$ cat config.mk
export PLATFORM = asap7
export DESIGN_NAME = program_loader
export DESIGN_NICKNAME = d
export VERILOG_FILES = /design/src/rtl/program_loader.sv
export SDC_FILE = /design/constraint.sdc
export NUM_CORES = 1
export LEC_CHECK = 0
export ABC_CLOCK_PERIOD_IN_PS = 515
export BUFFER_PORTS_ARGS = -buffer_cell BUFx2_ASAP7_75t_R
export CAP_MARGIN = 15
export CELL_PAD_IN_SITES_DETAIL_PLACEMENT = 1
export CELL_PAD_IN_SITES_GLOBAL_PLACEMENT = 1
export CORE_MARGIN = 1.2
export CORE_UTILIZATION = 50
export CORNER = TC
export CTS_BUF_LIST = BUFx4_ASAP7_75t_R
export CTS_CLUSTER_DIAMETER = 10
export DETAILED_ROUTE_END_ITERATION = 12
export PLACE_DENSITY_LB_ADDON = 0.1
export SYNTH_ARGS = -nofsm -noshare
export SYNTH_HDL_FRONTEND = slang
export SYNTH_SLANG_ARGS = --single-unit
$ cat constraint.sdc
# times in ps, capacitances in fF
create_clock -name clk -period 515 [get_ports clk]
set_input_delay 103 -clock clk [delete_from_list [all_inputs] [get_ports clk]]
set_output_delay 103 -clock clk [all_outputs]
set_load 3 [all_outputs]
$ cat src/rtl/program_loader.sv
// program_loader: receives a length-prefixed byte stream from a host and writes
// the assembled little-endian instruction words into the core instruction memory.
module program_loader #(
  parameter int WORD_LEN  = 32,
  parameter int MAX_WORDS = 1024,
  parameter int TIMEOUT   = 1000
) (
  input  logic                clk,
  input  logic                rst,
  input  logic                byte_valid,
  input  logic [7:0]          byte_data,
  output logic                byte_ready,
  input  logic                restart,
  output logic                ins_write,
  output logic [WORD_LEN-1:0] instruction_out,
  output logic [10:0]         words_loaded,
  output logic                core_run,
  output logic                load_err
);
  localparam int NB = WORD_LEN / 8;
  localparam int IW = NB > 1 ? $clog2(NB) : 1;
  localparam int TW = $clog2(TIMEOUT + 1);
  localparam logic [2:0] HDR0  = 3'd0;
  localparam logic [2:0] HDR1  = 3'd1;
  localparam logic [2:0] DATA  = 3'd2;
  localparam logic [2:0] WRITE = 3'd3;
  localparam logic [2:0] DONE  = 3'd4;
  localparam logic [2:0] ERROR = 3'd5;

  logic [2:0]          state_q, state_d;
  logic [15:0]         len_q, len_d;
  logic [IW-1:0]       idx_q, idx_d;
  logic [WORD_LEN-1:0] word_q, word_d;
  logic [WORD_LEN-1:0] instr_q, instr_d;
  logic [10:0]         cnt_q, cnt_d;
  logic [TW-1:0]       to_q, to_d;
  logic                wr_q, wr_d;
  logic                acc, last;
  logic [15:0]         hdr_len;
  logic [WORD_LEN-1:0] packed_word;

  assign byte_ready      = state_q == HDR0 || state_q == HDR1 || state_q == DATA;
  assign acc             = byte_valid && byte_ready;
  assign last            = idx_q == IW'(NB - 1);
  assign hdr_len         = {byte_data, len_q[7:0]};
  // Bytes shift in from the top so the first byte lands in bits [7:0].
  assign packed_word     = (word_q >> 8) | (WORD_LEN'(byte_data) << (WORD_LEN - 8));
  assign ins_write       = wr_q;
  assign instruction_out = instr_q;
  assign words_loaded    = cnt_q;
  assign core_run        = state_q == DONE;
  assign load_err        = state_q == ERROR;

  always_comb begin
    state_d = state_q;
    len_d   = len_q;
    idx_d   = idx_q;
    word_d  = word_q;
    instr_d = instr_q;
    cnt_d   = cnt_q;
    to_d    = (state_q == HDR1 || state_q == DATA) && !acc ? to_q + TW'(1) : '0;
    if (restart) begin
      state_d = HDR0;
      len_d   = '0;
      idx_d   = '0;
      word_d  = '0;
      cnt_d   = '0;
      to_d    = '0;
    end else begin
      case (state_q)
        HDR0: if (acc) begin
          len_d[7:0] = byte_data;
          state_d    = HDR1;
        end
        HDR1: if (acc) begin
          len_d   = hdr_len;
          state_d = (hdr_len == 16'd0 || hdr_len > 16'(MAX_WORDS)) ? ERROR : DATA;
        end else if (to_d == TW'(TIMEOUT)) begin
          state_d = ERROR;
        end
        DATA: if (acc) begin
          word_d  = packed_word;
          idx_d   = last ? '0 : idx_q + IW'(1);
          instr_d = last ? packed_word : instr_q;
          state_d = last ? WRITE : DATA;
        end else if (to_d == TW'(TIMEOUT)) begin
          state_d = ERROR;
        end
        WRITE: begin
          cnt_d   = cnt_q + 11'd1;
          state_d = ({5'd0, cnt_d} == len_q) ? DONE : DATA;
        end
        default: ;
      endcase
    end
    wr_d = state_d == WRITE;
  end

  always_ff @(posedge clk or negedge rst) begin
    if (!rst) begin
      state_q <= HDR0;
      len_q   <= '0;
      idx_q   <= '0;
      word_q  <= '0;
      instr_q <= '0;
      cnt_q   <= '0;
      to_q    <= '0;
      wr_q    <= 1'b0;
    end else begin
      state_q <= state_d;
      len_q   <= len_d;
      idx_q   <= idx_d;
      word_q  <= word_d;
      instr_q <= instr_d;
      cnt_q   <= cnt_d;
      to_q    <= to_d;
      wr_q    <= wr_d;
    end
  end
endmodule

==> impl_results.md, run 1 <==
- Boundary pin count: 59
- Worst Path Buf+Inv: 1
- Routed vias: 5096
- M4 Track Usage GR: 0.02189
- Switching Share: 0.3498
- Total global-route track usage: 0.08756
- Setup crit start kind: flop
- Net switching power: 0.1242 mW
- Initial Utilization: 0.5151
- Warnings, synthesis: 1
- Post-DRT Antenna Nets: 0
- Fillers: 1041
- FMAX: 2102 MHz
- Layout cell share with drive strength beyond 1: 0.2831
- Fin crit period: 475.8 ps
- Power Dens Cells: 4125 nW/um^2
- Most used flip-flop cell after synthesis: DFFASRHQNx1
- First-pass GRT wire length: 2.400 mm
- Worst-margin pin slew: 150.1 ps
- Sink Count: 99
- Nets: 658
- Pin count of the biggest net entering global routing: 81
- Clock Tree Buf Depth: 2
- Final Power: 0.3551 mW
- Hold-fix buffers, CTS: 0
- P_int: 0.2308 mW
- Post CTS Setup Buffer Count: 0
- Logic pwr share: 0.193
- Most frequent cell after synthesis: DFFASRHQNx1
- M3 Track Usage GR: 0.1744
- Die area: 212.2 sq um
- Vias in the first global route: 4763
- RSZ-0062 raised after global routing: false
- Routability Congestion: 0.5352
- ANT cells: 0
- Yosys top cell area share: 0.5070
- H-tree depth: 3
- Final Cycle Share: 0.9239
- GR M2 Demand/Resource: 0.2077
- P_leak: 64.79 nW
- Initial drt markers: 141
- Crit path required time: 563 ps
- Final setup vio count: 0
- Area Overhead vs Synth: 16.29%
- Clock transition at the registers of the reported paths: 28 ps
- IO buf count: 58
- Slew margin rel.: 0.5310
- Worst Path Arrival: 524 ps
- Synth cell types: 31
- Seq/Total Area, Yosys: 0.5070
- Busiest grt layer: M2
- CP Capture Type: flop
- Register area: 37.53 sq um
- Core ar.: 143.7 sq um
- Crit-path slowest cell: DFFASRHQNx1
- Footprint of the multi-input gates: 30.97 sq um
- Max-cap violations: 0
- Family with the most delay on the worst path: simple AND/OR/NAND/NOR gates
- Most used cell, CP: OR4x1
- CP cell instances: OR4x1 -> OR4x1 -> XNOR2x1 -> OR5x1 -> OR4x1 -> AND3x2 -> BUFx3 -> AND3x1 -> AOI21x1
- Synth area leader: DFFASRHQNx1
- Mapped Cells: 494
- Sequential share of power: 0.465
- Die X: 14.57 microns
- Detailed Route WL: 1.488 mm
- Type of the worst setup path: reg2reg
- Synth area leaders: DFFASRHQNx1, OA211x2, NAND2x1
- Post-synthesis area per instance: 0.1498 sq um
- Total gr overflow: 0
- Clock power share: 0.342
- Area post-placement: 83.79 sq um
- Cell Rows: 44
- HPWL Detailed: 1.058 mm
- #FFs+latches synth: 99
- Clk_skew: 5.032 ps
- Post-route cell area: 86.08 sq um
- Clock Root Buffer: BUFx4
- Slew Limit Fails: 0
- # resized after CTS: 0
- Clk Latency, worst-skew pair: 67 ps
- First-pass DRT Iterations: 4
- Hold/Removal Path Class: in2async
- Critical path fanouts, max: 32
- Vias per inst: 6.905
- Die Ht: 14.57 microns
- Status: complete, no violations
- Peak VDD IR: 0.001464 V
- Ys async rst share: 1.000
- Final Hold Vio Count: 0
- Drc violations: 0
- Top cells by count, synth: DFFASRHQNx1, INVx1, NAND2x1, AND3x1, OA211x2
- Max stage delay on crit path: 81 ps
- Num CTS Buffers: 9
- Drt wl/cell: 2.016 microns
- Setup TNS: 0 ps
- TritonCTS clock tree: done
- Mapped Area: 74.02 sq um
-- layout make-up --
cell class | count | area share
clock inverter | 3 | 0.003557
sequential | 99 | 0.4360
tap | 88 | 0.02981
timing repair buffer | 73 | 0.07131
inverter | 69 | 0.03506
clock buffer | 12 | 0.01423
multi-input combinational | 295 | 0.3598
tie | 99 | 0.05030
-- power groups by stage --
stage	Sequential, mW	Clock (mW)	Combinational, mW
global route	0.166	0.130	0.0725
detailed placement	0.170	0	0.0664
CTS	0.165	0.123	0.0666
global placement	0.170	0	0.0656
finish	0.165	0.121	0.0686
floorplan	0.168	0	0.0521
-- state kept, by name, summed over array words and instances, names as in the netlist --
register,count
len_q,16
words_loaded,11
idx_q,2
to_q,10
word_q,24
ins_write,1
state_q,3
instruction_out,32
-- metal layers --
metal	routed length [microns]	up-vias
M7	0	-
M6	0	0
M5	33	0
M4	131	46
M3	748	295
M2	573	2898
M1	-	1857
-- metrics by stage --
step | hold WS, ps | std cells | worst slack (ps) | utilization
2_1_floorplan | 56.11 | 592 | 89.15 | -
3_3_place_gp | 57.92 | 721 | 54.82 | 0.5831
3_5_place_dp | 58.05 | 721 | 45.13 | 0.5831
4_1_cts | 54.67 | 736 | 43.83 | 0.5938
5_1_grt | 18.67 | 738 | 29.34 | 0.5990
6_report | 22.25 | 738 | 39.19 | 0.5990
-- final timing paths --
check                                          from                  end  slack (ps)  cells after the start
max in group asynchronous                       rst  instruction_out[10]         385                      3
worst max register to register      words_loaded[3]  instruction_out[16]          39                      9
min in group clk                instruction_out[23]  instruction_out[23]          56                      1
worst min register to register  instruction_out[23]  instruction_out[23]          56                      1
worst min-delay path                            rst  instruction_out[13]          22                      1
worst max-delay path                words_loaded[3]  instruction_out[16]          39                      9
-- logic make-up (layout without fill, tap and decap cells) --
kind of cell	count (synthesis)	count (layout)	synth area share
other	1	99	0.0005909
flip-flops	99	99	0.5070
AO/OA/AOI/OAI	100	100	0.1528
XOR/XNOR	26	26	0.05673
AND/OR/NAND/NOR	169	169	0.2088
buffers and inverters	99	157	0.07406
-- cell usage in the layout (no fill, tap or decap), types with 4 or more instances in the layout --
| cell | Yosys | routed |
|---|---|---|
| NOR2x1 | 8 | 8 |
| XOR2x2 | 9 | 9 |
| OR2x2 | 5 | 5 |
| BUFx4 | 0 | 12 |
| OA211x2 | 42 | 42 |
| DFFASRHQNx1 | 99 | 99 |
| NAND2x1 | 55 | 55 |
| OR3x1 | 19 | 19 |
| AO21x1 | 10 | 10 |
| BUFx2 | 21 | 57 |
| AOI21x1 | 27 | 27 |
| AO32x1 | 4 | 4 |
| OR4x1 | 9 | 9 |
| TIEHIx1 | 1 | 99 |
| OR5x1 | 8 | 8 |
| XNOR2x2 | 15 | 15 |
| INVx1 | 69 | 69 |
| BUFx3 | 6 | 14 |
| AND2x2 | 11 | 11 |
| AO21x2 | 5 | 5 |
| OAI21x1 | 5 | 5 |
| OA21x2 | 6 | 6 |
| AND3x1 | 46 | 46 |
-- worst register-to-register path: cells and delay by family, from the launching register on --
kind                      cells  stage delay [ps]
and+or+nand+nor               6              298
DFF                           1               81
buffers and inverters         1               40
xor gates and xnor gates      1               26
AOI/OAI and AO/OA             1               14
(Power assumes the default switching activity.)
==> run 2: changes to the inputs <==
CELL_PAD_IN_SITES_DETAIL_PLACEMENT = default   (was 1)
CELL_PAD_IN_SITES_GLOBAL_PLACEMENT = default   (was 1)
CORE_UTILIZATION = 56   (was 50)
PLACE_DENSITY = 0.78   (was default)
PLACE_DENSITY_LB_ADDON = default   (was 0.1)
RECOVER_POWER = 25   (was default)
REMOVE_ABC_BUFFERS = 1   (was default)
==> run 2 against run 1 <==
Clock power fell by 9%; critical path depth did not move; hold slack gained 34 ps.
==> impl_results.md, run 2 (synthesized netlist as in run 1, its figures left out) <==
- Total global-route track usage: 0.08743 (-0.0001341)
- Setup crit start kind: flop
- Post CTS Setup Buffer Count: 0 (unchanged)
- Fin crit period: 479.4 ps (+3.621 ps)
- Area post-placement: 83.76 sq um (about the same)
- Clock transition at the registers of the reported paths: 28 ps (about the same)
- Hold/Removal Path Class: reg2reg
- Max-cap violations: 0 (unchanged)
- CP Capture Type: flop
- First-pass DRT Iterations: 4 (unchanged)
- Vias in the first global route: 4631 (-2.8%)
- Hold-fix buffers, CTS: 0 (unchanged)
- Layout cell share with drive strength beyond 1: 0.2809 (-0.002213)
- ANT cells: 0 (unchanged)
- Slew Limit Fails: 0 (unchanged)
- Detailed Route WL: 1.334 mm (-10%)
- Clock Root Buffer: BUFx4
- IO buf count: 58 (unchanged)
- DP Worst Slack: 47.24 ps (+2.105 ps)
- H-tree depth: 3 (unchanged)
- Area Overhead vs Synth: 14.91%
- Die area: 193.1 sq um (-9.0%)
- Critical hold path startpoint: instruction_out[12]
- Core ar.: 129.8 sq um (-9.7%)
- Power Dens Cells: 4019 nW/um^2 (-2.6%)
- Drt wl/cell: 1.822 microns (-9.6%)
- Routability Congestion: 0.5129 (-4.2%)
- Type of the worst setup path: reg2reg
- Final setup vio count: 0 (unchanged)
- Clk_skew: 5.075 ps (+0.04373 ps)
- Post-route cell area: 85.06 sq um (-1.2%)
- Critical path fanouts, max: 22 (-31%)
- Clk Latency, worst-skew pair: 66 ps (about the same)
- Routed vias: 4898 (-3.9%)
- Die Ht: 13.90 microns (-4.6%)
- Worst-margin pin slew: 315.0 ps (+165.0 ps)
- Die X: 13.90 microns (-4.6%)
- Worst Path Arrival: 538 ps (+14 ps)
- Post-DRT Antenna Nets: 0 (unchanged)
- # resized after CTS: 0 (unchanged)
- Cell Rows: 42 (-4.5%)
- Slew margin rel.: 0.01548 (-0.5155)
- Max reg flops: 32 (unchanged)
- Final Cycle Share: 0.9309 (+0.007031)
- Sink Count: 99 (unchanged)
- Min Hold Slack: 56.41 ps (+34.16 ps)
- Status: complete, no violations
- Pin count of the biggest net entering global routing: 72 (-11%)
- P_leak: 63.33 nW (-2.3%)
- FMAX: 2086 MHz (-0.76%)
- Final Hold Vio Count: 0 (unchanged)
- TritonCTS clock tree: done
- HPWL Detailed: 942.3 microns (-11%)
- Vias per inst: 6.691 (-3.1%)
- Setup TNS: 0 ps (unchanged)
- Most frequent cells in the layout: DFFASRHQNx1, TIEHIx1, INVx1, BUFx2, NAND2x1
- First-pass GRT wire length: 2.217 mm (-7.6%)
- Drc violations: 0 (unchanged)
- Total gr overflow: 0 (unchanged)
- Boundary pin count: 59 (unchanged)
- Nets: 657 (-0.15%)
- Final Power: 0.3418 mW (-3.7%)
- RR Startpoint: words_loaded[3]
- Peak VDD IR: 0.001572 V (+7.3%)
- Crit path required time: 574 ps (+10 ps)
- Fin worst setup slack: 35.57 ps (-3.621 ps)
- RSZ-0062 raised after global routing: false
- Initial drt markers: 121 (-14%)
- Crit path from: words_loaded[3]
- Num CTS Buffers: 9 (unchanged)
- Clock Tree Buf Depth: 2 (unchanged)
- Initial Utilization: 0.5702 (+0.05508)
==> run 2: layout make-up <==
type	count	area, sq um
clock buffer	9	0.9185
clock inverter	5	0.3937
fill	670	44.76
inverter	69	3.018
multi-input combinational	295	30.97
sequential	99	37.53
tap	84	2.449
tie	99	4.330
timing repair buffer	72	5.453
==> run 2: path summary, 6_finish.rpt <==
kind / cells after the start / to / slack, ps
worst min-delay path: 1 / instruction_out[12] / 56
worst max-delay path: 9 / instruction_out[9] / 36
worst min register to register: 1 / instruction_out[12] / 56
worst max register to register: 9 / instruction_out[9] / 36
min in group asynchronous: 1 / to_q[1] / 102
max in group asynchronous: 2 / instruction_out[30] / 268
==> run 2: power by group <==
group,switching (mW),internal (mW),total [mW]
Sequential,0.00762,0.157,0.165
Combinational,0.0399,0.0270,0.0669
Clock,0.0745,0.0359,0.110
Total,0.122,0.220,0.342
==> run 2: through the flow <==
step | cells | utilization
after global routing | 732 | 0.6552
final | 732 | 0.6552
after CTS | 732 | 0.6553
after global placement | 718 | 0.6452
after floorplan | 562 | -
after detailed placement | 718 | 0.6452
==> run 2: metal layers <==
metal | routed length [microns] | global-route usage | vias to the layer above | share of wire
M2 | 469 | 0.1963 | 2703 | 0.35
M3 | 689 | 0.1804 | 297 | 0.52
M4 | 136 | 0.02575 | 43 | 0.10
M7 | 0 | 0 | - | 0
M1 | - | - | 1855 | -
M6 | 0 | 0 | 0 | 0
M5 | 38 | 0.02607 | 0 | 0.028
==> run 2: critical path, cell delays in order, from the launching register on <==
cell and delay, ps:
DFFASRHQNx1 80, OR4x1 73, OR4x1 57, XNOR2x1 25
OR5x1 50, OR4x1 45, AND3x2 27, NAND2x2 47
BUFx3 45, AOI21x1 12
==> run 3: changes to the inputs <==
CORE_UTILIZATION = 61   (was 56)
PLACE_DENSITY = 0.84   (was 0.78)
==> run 3 against run 2 <==
Sequential power barely moved; core utilization increased by 6.7 points; clock skew increased by 0.37 ps; global-route usage up 0.54 points; routed wire length up 0.52%; die area down 6.8%; total power grew 3.6%; critical path depth is the same; count of clock-buffer cells in the layout grew 2; setup slack worse by 26 ps; critical path type unchanged; largest power group unchanged; highest routed layer unchanged.
==> impl_results.md, run 3 (synthesized netlist as in run 1, its figures left out) <==
- Initial Utilization: 0.6252 (+0.05505)
- Total global-route track usage: 0.09282 (+0.005398)
- First-pass GRT wire length: 2.182 mm (-1.6%)
- CP Capture Type: flop
- Clk Latency, worst-skew pair: 68 ps (+2 ps)
- # resized after CTS: 0 (unchanged)
- Clock Root Buffer: BUFx4
- Routability Congestion: 0.5589 (+9.0%)
- Clock transition at the registers of the reported paths: 29 ps (about the same)
- Setup TNS: 0 ps (unchanged)
- Hold-fix buffers, CTS: 0 (unchanged)
- Drt wl/cell: 1.842 microns (+1.1%)
- HPWL Detailed: 940.5 microns (-0.19%)
- Power Dens Cells: 4142 nW/um^2 (+3.1%)
- Min Hold Slack: 56.18 ps (-0.2327 ps)
- Fin worst setup slack: 9.603 ps (-25.96 ps)
- Most used cell, CP: OR4x1
- Core ar.: 118.4 sq um (-8.8%)
- First-pass DRT Iterations: 4 (unchanged)
- Boundary pin count: 59 (unchanged)
- Pin count of the biggest net entering global routing: 66 (-8.3%)
- Slew margin rel.: 0.1095 (+0.09403)
- Hold/Removal Path Class: reg2reg
- Post-DRT Antenna Nets: 0 (unchanged)
- Post CTS Setup Buffer Count: 0 (unchanged)
- Detailed Route WL: 1.341 mm (+0.52%)
- Die Ht: 13.42 microns (-3.5%)
- Hold Path Stages: 1 (unchanged)
- IO buf count: 58 (unchanged)
- Final Hold Vio Count: 0 (unchanged)
- Total gr overflow: 0 (unchanged)
- Critical hold path startpoint: instruction_out[4]
- Worst Path Buf+Inv: 1 (unchanged)
- Worst flop-to-flop path endpoint: instruction_out[26]
- RR Startpoint: words_loaded[3]
- Num CTS Buffers: 9 (unchanged)
- Clk_skew: 5.446 ps (+0.3712 ps)
- Die area: 180.0 sq um (-6.8%)
- Sink Count: 99 (unchanged)
- Most frequent cells in the layout: DFFASRHQNx1, TIEHIx1, INVx1, BUFx2, NAND2x1
- Peak VDD IR: 0.002434 V (+55%)
- ANT cells: 0 (unchanged)
- Critical path fanouts, max: 33 (+50%)
- Slew Limit Fails: 0 (unchanged)
- Die X: 13.42 microns (-3.5%)
- Cell Rows: 40 (-4.8%)
- Setup crit start kind: flop
- R2R Setup Slk: 10 ps (-26 ps)
- Vias per inst: 6.901 (+3.1%)
- Final Power: 0.3540 mW (+3.6%)
- Max stage delay on crit path: 80 ps (about the same)
- DP Worst Slack: 30.54 ps (-16.70 ps)
- Final setup vio count: 0 (unchanged)
- P_leak: 63.89 nW (+0.89%)
- Final Cycle Share: 0.9814 (+0.05041)
- RSZ-0062 raised after global routing: false
- Drc violations: 0 (unchanged)
- Routed vias: 5024 (+2.6%)
- R2R depth: 9 (unchanged)
- Clock Tree Buf Depth: 2 (unchanged)
- FMAX: 1979 MHz (-5.1%)
- Initial drt markers: 201 (+66%)
- Crit-path slowest cell: DFFASRHQNx1
- Status: complete, no violations
- Worst Path Arrival: 555 ps (+17 ps)
- Family with the most delay on the worst path: simple AND/OR/NAND/NOR gates
- TritonCTS clock tree: done
- H-tree depth: 3 (unchanged)
- Worst-margin pin slew: 285.0 ps (-30.09 ps)
- Layout cell share with drive strength beyond 1: 0.2809 (unchanged)
- Type of the worst setup path: reg2reg
- Hold EP: instruction_out[4]
- Max-cap violations: 0 (unchanged)
- CP cell instances: OR4x1 -> OR4x1 -> XNOR2x1 -> OR5x1 -> OR4x1 -> AND3x2 -> NAND2x2 -> BUFx6f -> AO21x2
- Max reg flops: 32 (unchanged)
- Area Overhead vs Synth: 15.46%
- Vias in the first global route: 4530 (-2.2%)
- Fin crit period: 505.4 ps (+25.96 ps)
- Crit path required time: 565 ps (-9 ps)
- Nets: 655 (-0.30%)
[run 3: cell count changes in the layout (fill, tap and decap cells not counted), sizes merged]
cell | previous run | this run
CKINVDC | 0 | 1
INV | 74 | 73
[run 3: final cells by class]
class / count / area, sq um
flip-flops and latches: 99 / 37.53
fillers: 657 / 32.92
well taps: 80 / 2.333
inverters: 69 / 3.018
clock buffers: 11 / 1.123
tie cells: 99 / 4.330
clock inverters: 5 / 0.6561
multi-input cells: 295 / 30.97
repair buffers: 70 / 5.511
[run 3: metal layers]
| layer | routed length [microns] | global-route usage | part of all wire |
|---|---|---|---|
| M7 | 0 | 0 | 0 |
| M6 | 0 | 0 | 0 |
| M5 | 46 | 0.03410 | 0.034 |
| M4 | 159 | 0.02341 | 0.12 |
| M3 | 692 | 0.1862 | 0.52 |
| M2 | 442 | 0.2129 | 0.33 |
[run 3: through the flow]
stage | instances | area, sq um | utilization
floorplan | 562 | 75.85 | -
global placement | 712 | 83.70 | 0.7070
detailed placement | 712 | 83.70 | 0.7070
CTS | 728 | 85.48 | 0.7220
global route | 728 | 85.47 | 0.7219
finish | 728 | 85.47 | 0.7219
[run 3: worst max-delay path by stage]
stage,slack [ps],endpoint,depth (start not counted),startpoint
2_1_floorplan,-46,instruction_out[26],8,words_loaded[0]
3_3_place_gp,37,instruction_out[30],9,words_loaded[3]
3_5_place_dp,31,instruction_out[27],9,words_loaded[3]
4_1_cts,23,instruction_out[26],9,words_loaded[3]
5_1_grt,1,instruction_out[26],9,words_loaded[3]
6_report,10,instruction_out[26],9,words_loaded[3]
[run 3: report_power, final]
group | internal [mW] | total [mW] | leakage (nW) | switching [mW]
logic | 0.0275 | 0.0674 | 46.3 | 0.0398
registers | 0.157 | 0.165 | 15.7 | 0.00821
clock network | 0.0437 | 0.122 | 1.84 | 0.0778
total | 0.228 | 0.354 | 63.9 | 0.126
